==> src/rtl/commit_unit_pkg.sv <==
// commit_unit_pkg: shared instruction-type encoding and store-FSM state enum for the retirement engine.
package commit_unit_pkg;
  typedef enum logic [3:0] {
    IT_ALU    = 4'd0,
    IT_LOAD   = 4'd1,
    IT_STORE  = 4'd2,
    IT_BRANCH = 4'd3,
    IT_JUMP   = 4'd4
  } itype_e;
  typedef enum logic [1:0] {
    ST_IDLE,
    ST_REQ,
    ST_WAIT_ACK,
    ST_POP
  } store_state_e;
endpackage

==> src/rtl/commit_unit_store_writer.sv <==
// store_writer: store FSM driving the memory request/ack handshake and the one-cycle ROB pop pulse.
module store_writer
  import commit_unit_pkg::*;
#(
  parameter int ADDR_W = 32
) (
  input  logic              clk_in,
  input  logic              rst_n_in,
  input  logic              store_valid_in,
  input  logic [ADDR_W-3:0] word_addr_in,
  input  logic [31:0]       data_in,
  input  logic              mem_ready_in,
  input  logic              mem_ack_in,
  output logic              mem_req_out,
  output logic [ADDR_W-1:0] mem_addr_out,
  output logic [31:0]       mem_data_out,
  output logic              pop_out,
  output logic              busy_out
);
  store_state_e state, state_nx;
  always_ff @(posedge clk_in or negedge rst_n_in)
    if (!rst_n_in) begin
      state        <= ST_IDLE;
      mem_addr_out <= '0;
      mem_data_out <= '0;
    end else begin
      state <= state_nx;
      if (state == ST_IDLE && store_valid_in) begin
        mem_addr_out <= {word_addr_in, 2'b00};
        mem_data_out <= data_in;
      end
    end
  // REQ only looks at ready, so an ack arriving alongside acceptance is dropped
  always_comb begin
    state_nx = state;
    case (state)
      ST_IDLE:     state_nx = store_valid_in ? ST_REQ : ST_IDLE;
      ST_REQ:      state_nx = mem_ready_in ? ST_WAIT_ACK : ST_REQ;
      ST_WAIT_ACK: state_nx = mem_ack_in ? ST_POP : ST_WAIT_ACK;
      default:     state_nx = ST_IDLE;
    endcase
  end
  assign mem_req_out = state == ST_REQ;
  assign pop_out     = state == ST_POP;
  assign busy_out    = state != ST_IDLE;
endmodule

==> src/rtl/commit_unit.sv <==
// commit_unit: ROB-head retirement engine; register-file writes plus committed stores to memory.
// Optional COMMIT_STATS_EN adds commit_count_out/store_count_out retirement counters.
module commit_unit
  import commit_unit_pkg::*;
#(
  parameter int ADDR_W  = 32,
  parameter int RF_IX_W = 5
) (
  input  logic               clk_in,
  input  logic               rst_n_in,
  input  logic               rob_commit_in,
  input  logic               rob_store_valid_in,
  input  logic [2:0]         rob_ix_in,
  input  logic [3:0]         rob_itype_in,
  input  logic [31:0]        rob_value_in,
  input  logic [31:0]        rob_dest_in,
  output logic               rob_store_read_out,
  output logic               rf_we_out,
  output logic [RF_IX_W-1:0] rf_addr_out,
  output logic [31:0]        rf_data_out,
  output logic               mem_req_out,
  output logic [ADDR_W-1:0]  mem_addr_out,
  output logic [31:0]        mem_data_out,
  input  logic               mem_ready_in,
  input  logic               mem_ack_in,
  output logic               busy_out
`ifdef COMMIT_STATS_EN
  ,
  output logic [31:0]        commit_count_out,
  output logic [31:0]        store_count_out
`endif
);
  always_ff @(posedge clk_in or negedge rst_n_in)
    if (!rst_n_in) begin
      rf_we_out   <= 1'b0;
      rf_addr_out <= '0;
      rf_data_out <= '0;
    end else begin
      rf_we_out <= rob_commit_in && rob_dest_in[RF_IX_W-1:0] != '0;
      if (rob_commit_in) begin
        rf_addr_out <= rob_dest_in[RF_IX_W-1:0];
        rf_data_out <= rob_value_in;
      end
    end
  store_writer #(.ADDR_W(ADDR_W)) u_store (
    .clk_in        (clk_in),
    .rst_n_in      (rst_n_in),
    .store_valid_in(rob_store_valid_in),
    .word_addr_in  (rob_dest_in[ADDR_W-1:2]),
    .data_in       (rob_value_in),
    .mem_ready_in  (mem_ready_in),
    .mem_ack_in    (mem_ack_in),
    .mem_req_out   (mem_req_out),
    .mem_addr_out  (mem_addr_out),
    .mem_data_out  (mem_data_out),
    .pop_out       (rob_store_read_out),
    .busy_out      (busy_out)
  );
`ifdef COMMIT_STATS_EN
  always_ff @(posedge clk_in or negedge rst_n_in)
    if (!rst_n_in) begin
      commit_count_out <= '0;
      store_count_out  <= '0;
    end else begin
      commit_count_out <= commit_count_out + 32'(rob_commit_in) + 32'(rob_store_read_out);
      store_count_out  <= store_count_out + 32'(rob_store_read_out);
    end
`endif
  // both strobes describe the same head entry, so they can never legally coincide
  assert property (@(posedge clk_in) disable iff (!rst_n_in) !(rob_commit_in && rob_store_valid_in));
  assert property (@(posedge clk_in) disable iff (!rst_n_in)
    rob_store_valid_in |-> (rob_itype_in == IT_STORE) && !$isunknown(rob_ix_in));
endmodule

==> config.mk <==
export PLATFORM = ihp-sg13g2
export DESIGN_NAME = commit_unit
export DESIGN_NICKNAME = d
export VERILOG_FILES = /design/src/rtl/commit_unit_pkg.sv /design/src/rtl/commit_unit_store_writer.sv /design/src/rtl/commit_unit.sv
export SDC_FILE = /design/constraint.sdc
export NUM_CORES = 1
export LEC_CHECK = 0
export ABC_CLOCK_PERIOD_IN_PS = 2300
export BUFFER_PORTS_ARGS = -buffer_cell sg13g2_buf_2
export CAP_MARGIN = 10
export CORE_ASPECT_RATIO = 0.75
export CORE_MARGIN = 17
export CORE_UTILIZATION = 40
export DETAILED_ROUTE_END_ITERATION = 8
export PLACE_DENSITY_LB_ADDON = 0.08
export SLEW_MARGIN = 20
export SYNTH_ARGS = -nofsm -noshare
export SYNTH_HDL_FRONTEND = slang
export SYNTH_SLANG_ARGS = --single-unit
==> constraint.sdc <==
create_clock -name clk_in -period 2.3 [get_ports clk_in]
set_input_delay 0.23 -clock clk_in [delete_from_list [all_inputs] [get_ports clk_in]]
set_output_delay 0.23 -clock clk_in [all_outputs]
set_load 0.02 [all_outputs]
==> results of run 1 <==
per-stage QoR:
step	hold slack [ps]	util	instances	area [µm²]	power, µW
floorplan	327	-	230	7310	4490
global placement	308	0.496	421	8740	5040
detailed placement	309	0.496	421	8740	5050
CTS	103	0.541	448	9550	6640
global route	98.4	0.541	448	9550	6850
finish	124	0.541	448	9550	6560
how the worst max path moves through the flow:
stage / startpoint / end / slack (ps) / cells past startpoint
final: u_store.state[0] / u_store.mem_addr_out[19] / 1050 / 5
after global routing: u_store.state[0] / u_store.mem_addr_out[19] / 920 / 5
after CTS: u_store.state[0] / u_store.mem_data_out[23] / 1030 / 5
after detailed placement: u_store.state[0] / u_store.mem_data_out[25] / 1040 / 5
after global placement: rob_store_valid_in / u_store.mem_data_out[23] / 1040 / 6
after floorplan: u_store.state[0] / u_store.mem_addr_out[10] / 1370 / 5
power breakdown:
part | switching [µW] | internal [µW] | total (µW)
Sequential | 206 | 3220 | 3430
Clock | 517 | 1050 | 1570
Combinational | 765 | 799 | 1560
Total | 1490 | 5070 | 6560
kinds of logic (layout without fill, tap and decap cells):
| kind of cell | after synthesis | count (layout) |
|---|---|---|
| flops | 102 | 102 |
| mux | 99 | 99 |
| buf+inv | 14 | 232 |
| simple gates | 10 | 10 |
| compound gates | 3 | 3 |
| other cells | 1 | 2 |
cell usage after synthesis, drive strengths merged:
| cell type | count |
|---|---|
| a21oi | 1 |
| or2 | 2 |
| dfrbpq | 102 |
| nor4 | 1 |
| mux2 | 99 |
| tielo | 1 |
| a21o | 2 |
| nor2b | 2 |
| and2 | 2 |
| buf | 13 |
| inv | 1 |
| nand2b | 3 |
routing by layer:
metal	part of all wire	routed length [µm]	global-route usage	vias to the layer above
Metal4	0.0030	43	0	0
Metal2	0.50	7190	0.160	1123
Metal3	0.50	7160	0.123	6
Metal5	0	0	0	-
Metal1	-	-	-	1320
worst register-to-register path: stages (launching register included):
cell,delay (ps)
dfrbpq_1,220
or2_1,100
or2_2,150
buf_1,180
buf_1,260
mux2_1,220
cell type report:
cell class                      count  area (µm²)  area share
Multi-Input combinational cell    112        1930       0.202
Sequential cell                   102        5000       0.523
Timing Repair Buffer              204        1800       0.188
Clock inverter                     10        54.4     0.00570
Clock buffer                       17         749      0.0785
Inverter                            1        5.44    0.000570
Tie cell                            2        14.5     0.00152
flip-flops by register name, indices dropped and copies added, names as in the netlist:
register and count:
rf_data_out 32, rf_addr_out 5, u_store.mem_data_out 32, u_store.state 2, u_store.mem_addr_out 30, rf_we_out 1
==> out/metrics.yaml, run 1 <==
path_buf_inv: 2
drc: 0
drive_gt1_frac: 0.433
wl_per_cell_um: 32.1
final_common_cell: "buf_2"
violations: "max-fanout violations"
setup_tns_ps: 0
syn_area_per_cell_um2: 31.9
status: "finished with violations"
grt_max_degree: 17
first_pass_iters: 4
gr-total-overflow: 0
clock_latency_ps: 290
finalCriticalPeriod_ps: 1250
start_util: 0.414
muxShareOfSynthArea: 0.246
rsz0062_at_grt: "no"
dp_hpwl_um: 11500
n_antenna_cell: 0
fillCellCount: 945
routed_wl_um: 14400
cts_tree: "built"
postCtsHoldBufs: 0
dieArea_um2: 28700
hold_class: "input port to flip-flop"
synth-simple-area-share: 0.0129
synthXorXnorAreaFrac: 0
grt_pass1_wl_um: 21400
rrSetupSlack_ps: 1050
crit_path_top_delay_cell: "buf_1"
arrival_ps: 1430
min_path_cells: 2
crit_top_cell: "buf_1"
reg2reg_to: "u_store.mem_addr_out[19]"
yosysWarnings: 1
h-tree-depth: 4
worst_pin_slew_ps: 249
rows: 30
synth_comb_area_leader: "multiplexers"
cpLargestDelayFamily: "buffers and inverters"
fmax_mhz: 798
areaGrowthSynthToFinish_pct: 30.7
cts_max_path_buffers: 2
crit_required_ps: 2480
synth_compound_area_frac: 0.00472
period_share: 0.545
worstPathCellList: "or2_1 > or2_2 > buf_1 > buf_1 > mux2_1"
netlist-cell-type-count: 16
drt_iter0_drc: 57
first_global_vias: 2936
cts_root_buf: "buf_8"
grt_usage: 0.0695
drv_fanout: 1
min_from: "mem_ack_in"
numCtsBuffers: 17
critical-path-max-stage-delay_ps: 260
worstHoldEndpoint: "u_store.state[0]"
antenna_found_initial: 0
maxCapViolCount: 0
io_pins: 182
worst_slack_ps: 1050
relSlewSlack: 0.901
p_leak_uw: 0.582
cts_resized: 0
dieHeight_um: 151
finalSetupViolations: 0
pre_cts_slack_ps: 1040
via_count: 2449
fin_nets: 517
crit_path_end_kind: "flip-flop"
crit_fanout: 8
hold_viol_final: 0
synth_area_leaders: "dfrbpq_1 68%, mux2_1 24%, buf_16 4.3%"
cts_setup_buffers: 0
synth_largest_area_cell: "dfrbpq_1"
ys_ff_latch: 102
numPortBuffers: 172
ir_drop_uv: 6400
clock-sinks: 102
mostFrequentLayoutCells: "174 x buf_2, 102 x dfrbpq_1, 97 x mux2_1"
synth_top_area_share: 0.684
place.gp.congestion: 0.547
clk_pin_slew_ps: 30
slew_violations: 0
syn_inst: 229
yosysSeqAreaShare: 0.684
core_um2: 17600
fp.dieW_um: 190
r2r_start: "u_store.state[0]"
powerDensity_nw_per_um2: 688
synth_area_um2: 7300
postRouteAntennaNets: 0
cp-start-kind: "flip-flop"
route.detailed.vias_per_inst: 5.47
nWellTaps: 0
finalClockSkew_ps: 2.56
crit_type: "flip-flop to flip-flop"
rr_worst_depth: 5
Power figures use the tool's default switching activity.
==> run 2: changes to the inputs <==
- ABC_CLOCK_PERIOD_IN_PS: 2300 -> 1050
- clock period: 2.3 -> 1.05 ns (I/O delays scaled with it)
==> run 2 against run 1 <==
Against the previous run: the run still ends with max-fanout violations unresolved; fmax is 26% higher; cell area grew 11%; worst hold slack worse by 110 ps; combinational power increased by 130%; total power up 120%; sequential share of layout area fell by 5.3 points; critical path type unchanged; sequential cell count unchanged; non-clock buffer count grew 66; wire length rose by 2.4%; clock power rose by 120%.
==> out/metrics.yaml, run 2 (synthesis gave the netlist of run 1 again) <==
status: "finished with violations"  # unchanged
violations: "max-fanout violations"  # unchanged
finish.utilization: 0.602  # was 0.541
fin_nets: 583  # was 517
core_um2: 17600  # unchanged
cts_max_path_buffers: 2  # unchanged
first_pass_iters: 3  # was 4
rows: 30  # unchanged
areaGrowthSynthToFinish_pct: 45.4  # was 30.7%
hold_class: "input port to flip-flop"  # unchanged
period_share: 0.944  # was 0.545
finalSetupViolations: 0  # unchanged
grt_pass1_wl_um: 21500  # was 21400 µm
postRouteAntennaNets: 0  # unchanged
mostFrequentLayoutCells: "185 x buf_2, 102 x dfrbpq_1, 97 x mux2_1"  # was 174 x buf_2, 102 x dfrbpq_1, 97 x mux2_1
clock-sinks: 102  # unchanged
drive_gt1_frac: 0.414  # was 0.433
final_common_cell: "buf_2"  # unchanged
worst_pin_slew_ps: 235  # was 249 ps
crit_fanout: 8  # unchanged
antenna_found_initial: 0  # unchanged
cts_setup_buffers: 0  # unchanged
slew_violations: 0  # unchanged
ir_drop_uv: 21500  # was 6400 µV
drt_iter0_drc: 114  # was 57
drc: 0  # unchanged
rsz0062_at_grt: "no"  # unchanged
numCtsBuffers: 17  # unchanged
wl_per_cell_um: 28.7  # was 32.1 µm
cts_root_buf: "buf_8"  # unchanged
grt_usage: 0.0685  # was 0.0695
first_global_vias: 3099  # was 2936
h-tree-depth: 4  # unchanged
via_count: 2623  # was 2449
dp_hpwl_um: 11500  # about the same
finalClockSkew_ps: 5.36  # was 2.56 ps
fp.dieW_um: 190  # unchanged
start_util: 0.414  # unchanged
place.gp.congestion: 0.542  # was 0.547
wl_metal3_um: 7130  # was 7160 µm
dieArea_um2: 28700  # unchanged
cp-start-kind: "flip-flop"  # unchanged
numPortBuffers: 172  # unchanged
hold_viol_final: 0  # unchanged
crit_type: "flip-flop to flip-flop"  # unchanged
finalCriticalPeriod_ps: 992  # was 1250 ps
wl_metal2_um: 7600  # was 7190 µm
maxCapViolCount: 0  # unchanged
setup_tns_ps: 0  # unchanged
gr-total-overflow: 0  # unchanged
io_pins: 182  # unchanged
crit_path_end_kind: "flip-flop"  # unchanged
clk_pin_slew_ps: 30  # about the same
nWellTaps: 0  # unchanged
relSlewSlack: 0.906  # was 0.901
p_leak_uw: 0.540  # was 0.582 µW
arrival_ps: 1160  # was 1430 ps
grt_max_degree: 17  # unchanged
wl_metal4_um: 9  # was 43 µm
clock_latency_ps: 290  # about the same
routed_wl_um: 14700  # was 14400 µm
fmax_mhz: 1010  # was 798 MHz
cts_tree: "built"  # unchanged
top_regs: "rf_data_out (32), u_store.mem_data_out (32), u_store.mem_addr_out (30)"  # unchanged
powerDensity_nw_per_um2: 1380  # was 688 nW/µm²
dieHeight_um: 151  # unchanged
route.detailed.vias_per_inst: 5.10  # was 5.47
drv_fanout: 1  # unchanged
crit_required_ps: 1220  # was 2480 ps
n_antenna_cell: 0  # unchanged
## run 2: cell types whose count changed in the layout (fill, tap and decap cells not counted)
cell           delta
buf_1             -7
buf_2            +11
dlygate4sd3_1    +54
buf_4             +5
buf_8             +3
## run 2: path summary, 6_finish.rpt
kind	start	end	slack, ps	depth (start not counted)
min	rob_dest_in[21]	u_store.mem_addr_out[21]	10	2
max in group asynchronous	rst_n_in	u_store.state[1]	580	3
max	u_store.state[1]	u_store.mem_addr_out[11]	60	5
min in group asynchronous	rst_n_in	rf_data_out[15]	160	2
min reg2reg	rf_data_out[21]	rf_data_out[21]	310	1
max reg2reg	u_store.state[1]	u_store.mem_addr_out[11]	60	5
## run 2: area by class of cell
class	count	area (µm²)
timing repair buffer	270	2870
inverter	1	5.44
fill	859	7020
clock buffer	17	749
tie	2	14.5
clock inverter	10	54.4
sequential	102	5000
multi-input combinational	112	1930
## run 2: layer usage
| layer | share of wire | vias up | track usage |
|---|---|---|---|
| Metal5 | 0 | - | 0 |
| Metal4 | 0.00061 | 0 | 0 |
| Metal3 | 0.48 | 2 | 0.120 |
| Metal2 | 0.52 | 1175 | 0.158 |
| Metal1 | - | 1446 | - |
## run 2: where the power goes
group          total (µW)  internal [µW]  switching, µW
logic                3650           1960           1690
clock network        3460           2310           1150
registers            7510           7060            455
## run 2: critical path, stage by stage (launching register included)
cell,delay (ps)
dfrbpq_1,210
or2_1,100
or2_2,120
buf_4,130
buf_4,140
mux2_1,180
## run 2: repair_timing
| item | in CTS | in global routing |
|---|---|---|
| endpoints found under the setup margin | 0 | 6 |
| hold endpoints to repair | 51 | 14 |
| resized for setup | 0 | 2 |
| hold buffers | 43 | 11 |
## run 2: through the flow
| stage | power [µW] | std cells | instance area [µm²] | setup WS (ps) | hold WS, ps |
|---|---|---|---|---|---|
| final | 14600 | 514 | 10600 | 58.5 | 14.0 |
| after global routing | 15200 | 514 | 10600 | 1.68 | -2.21 |
| after CTS | 14700 | 503 | 10400 | 21.8 | 0.0411 |
| after detailed placement | 11200 | 433 | 8930 | 39.7 | 298 |
| after global placement | 11100 | 433 | 8930 | 61.8 | 297 |
| after floorplan | 9830 | 230 | 7310 | 119 | 202 |
==> run 3: changes to the inputs <==
- PLACE_DENSITY: not set -> 0.72
- PLACE_DENSITY_LB_ADDON: 0.08 -> not set
- REMOVE_ABC_BUFFERS: not set -> 1
==> run 3 against run 2 <==
Against the previous run: the run still ends with max-fanout violations unresolved; utilization decreased by 0.67 points; clock-buffer cell count unchanged; cell count down 0.97%; wire length grew 7.4%; critical path depth is the same; sequential share of layout area up 0.53 points; first-iteration DRC count is 5.3% higher; fmax grew 0.60%; sequential cell count did not move; critical path type unchanged; largest cell class unchanged; largest power group unchanged; highest routed layer unchanged.
==> out/metrics.yaml, run 3 (synthesis gave the netlist of run 1 again) <==
slew_violations: 0  # unchanged
powerDensity_nw_per_um2: 1400  # was 1380 nW/µm²
hold_class: "input port to flip-flop"  # unchanged
wl_per_cell_um: 31.1  # was 28.7 µm
p_leak_uw: 0.545  # was 0.540 µW
cp-start-kind: "flip-flop"  # unchanged
via_count: 2703  # was 2623
maxCapViolCount: 0  # unchanged
first_pass_iters: 4  # was 3
core_um2: 17600  # unchanged
io_pins: 182  # unchanged
hold_viol_final: 0  # unchanged
finalClockSkew_ps: 3.54  # was 5.36 ps
dieHeight_um: 151  # unchanged
numCtsBuffers: 17  # unchanged
n_antenna_cell: 0  # unchanged
numPortBuffers: 172  # unchanged
comb_power_share: 0.252  # was 0.250
h-tree-depth: 4  # unchanged
gr-total-overflow: 0  # unchanged
relSlewSlack: 0.889  # was 0.906
fin_nets: 578  # was 583
p_seq_frac: 0.514  # about the same
dieArea_um2: 28700  # unchanged
fmax_mhz: 1010  # about the same
postRouteAntennaNets: 0  # unchanged
areaGrowthSynthToFinish_pct: 43.8  # was 45.4%
top_regs: "rf_data_out (32), u_store.mem_data_out (32), u_store.mem_addr_out (30)"  # unchanged
fp.dieW_um: 190  # unchanged
cp-startpoint: "u_store.state[1]"  # unchanged
r2r_start: "u_store.state[1]"  # unchanged
rsz0062_at_grt: "no"  # unchanged
worst_slack_ps: 64.4  # was 58.5 ps
mostFrequentLayoutCells: "187 x buf_2, 102 x dfrbpq_1, 97 x mux2_1"  # was 185 x buf_2, 102 x dfrbpq_1, 97 x mux2_1
clock_latency_ps: 290  # about the same
worst_pin_slew_ps: 278  # was 235 ps
first_global_vias: 3113  # was 3099
p_clk_frac: 0.234  # was 0.236
power_switching_uw: 3390  # was 3290 µW
cts_max_path_buffers: 2  # unchanged
drc: 0  # unchanged
route.detailed.vias_per_inst: 5.31  # was 5.10
place.gp.congestion: 0.564  # was 0.542
drt_iter0_drc: 120  # was 114
rows: 30  # unchanged
grt_usage: 0.0740  # was 0.0685
ir_drop_uv: 7500  # was 21500 µV
routed_wl_um: 15800  # was 14700 µm
dp.cells: 434  # was 433
finalCriticalPeriod_ps: 986  # was 992 ps
layoutNonFillerInstCount: 509  # was 514
period_share: 0.939  # was 0.944
setup_tns_ps: 0  # unchanged
crit_fanout: 7  # was 8
fillCellCount: 861  # was 859
grt_max_degree: 17  # unchanged
crit_type: "flip-flop to flip-flop"  # unchanged
p_sw_frac: 0.231  # was 0.225
pre_cts_slack_ps: 35.9  # was 39.7 ps
final_common_cell: "buf_2"  # unchanged
finalSetupViolations: 0  # unchanged
grt_pass1_wl_um: 23300  # was 21500 µm
arrival_ps: 1160  # about the same
drv_fanout: 1  # unchanged
crit_required_ps: 1220  # about the same
violations: "max-fanout violations"  # unchanged
clock-sinks: 102  # unchanged
start_util: 0.414  # unchanged
antenna_found_initial: 0  # unchanged
internal_power_uw: 11300  # about the same
min_from: "rob_dest_in[15]"  # was rob_dest_in[21]
hold_slack_ps: 14.9  # was 14.0 ps
status: "finished with violations"  # unchanged
nWellTaps: 0  # unchanged
crit_path_end_kind: "flip-flop"  # unchanged
cts_tree: "built"  # unchanged
drive_gt1_frac: 0.417  # was 0.414
clk_pin_slew_ps: 30  # about the same
dp_hpwl_um: 12200  # was 11500 µm
cts_root_buf: "buf_8"  # unchanged
==> run 3: changes by cell type in the layout (fill, tap and decap cells not counted), sizes merged <==
cell         previous run  this run
buf                   233       234
dlygate4sd3            54        48
==> run 3: through the flow <==
stage	util	power [µW]	instance area [µm²]
after floorplan	-	9490	6950
after global placement	0.503	11100	8880
after detailed placement	0.505	11200	8900
after CTS	0.587	14800	10400
after global routing	0.595	15200	10500
final	0.595	14700	10500
==> run 3: worst max-delay path, stage by stage, from the launching register on <==
cell and delay [ps]:
dfrbpq_1 200, or2_1 130, or2_2 150, buf_8 100
buf_2 130, mux2_1 150
==> run 3: power groups by stage <==
stage	combinational, µW	clock, µW	sequential [µW]
final	3700	3440	7550
after global routing	3940	3640	7660
after CTS	3700	3510	7550
after detailed placement	3610	0	7570
after global placement	3540	0	7540
after floorplan	1260	0	8230
==> run 3: timing repair <==
item	in CTS	in global routing
hold buffers	40	8
endpoints found under the hold margin	47	8
resized for setup	0	6
setup buffers	0	0
endpoints found under the setup margin	0	21
==> run 3: cell type report <==
| class | instances | area (µm²) | area share |
|---|---|---|---|
| tie | 2 | 14.5 | 0.00138 |
| clock buffer | 17 | 749 | 0.0714 |
| clock inverter | 10 | 54.4 | 0.00518 |
| timing repair buffer | 265 | 2750 | 0.262 |
| sequential | 102 | 5000 | 0.476 |
| multi-input combinational | 112 | 1930 | 0.184 |
| inverter | 1 | 5.44 | 0.000518 |
==> run 3: worst paths after layout <==
check | endpoint | slack (ps) | depth (start not counted)
worst max-delay path | u_store.mem_data_out[9] | 60 | 5
worst min-delay path | u_store.mem_addr_out[15] | 10 | 2
worst max register to register | u_store.mem_data_out[9] | 60 | 5
worst min register to register | u_store.mem_addr_out[25] | 310 | 1
max in group asynchronous | rf_data_out[6] | 460 | 4
min in group asynchronous | u_store.mem_data_out[14] | 170 | 2
==> run 3: routing by layer <==
layer	GRT usage	share of wire	vias up	wire (µm)
Metal2	0.178	0.53	1253	8410
Metal1	-	-	1446	-
Metal3	0.125	0.47	4	7420
Metal4	0	0.00057	0	9
Metal5	0	0	-	0
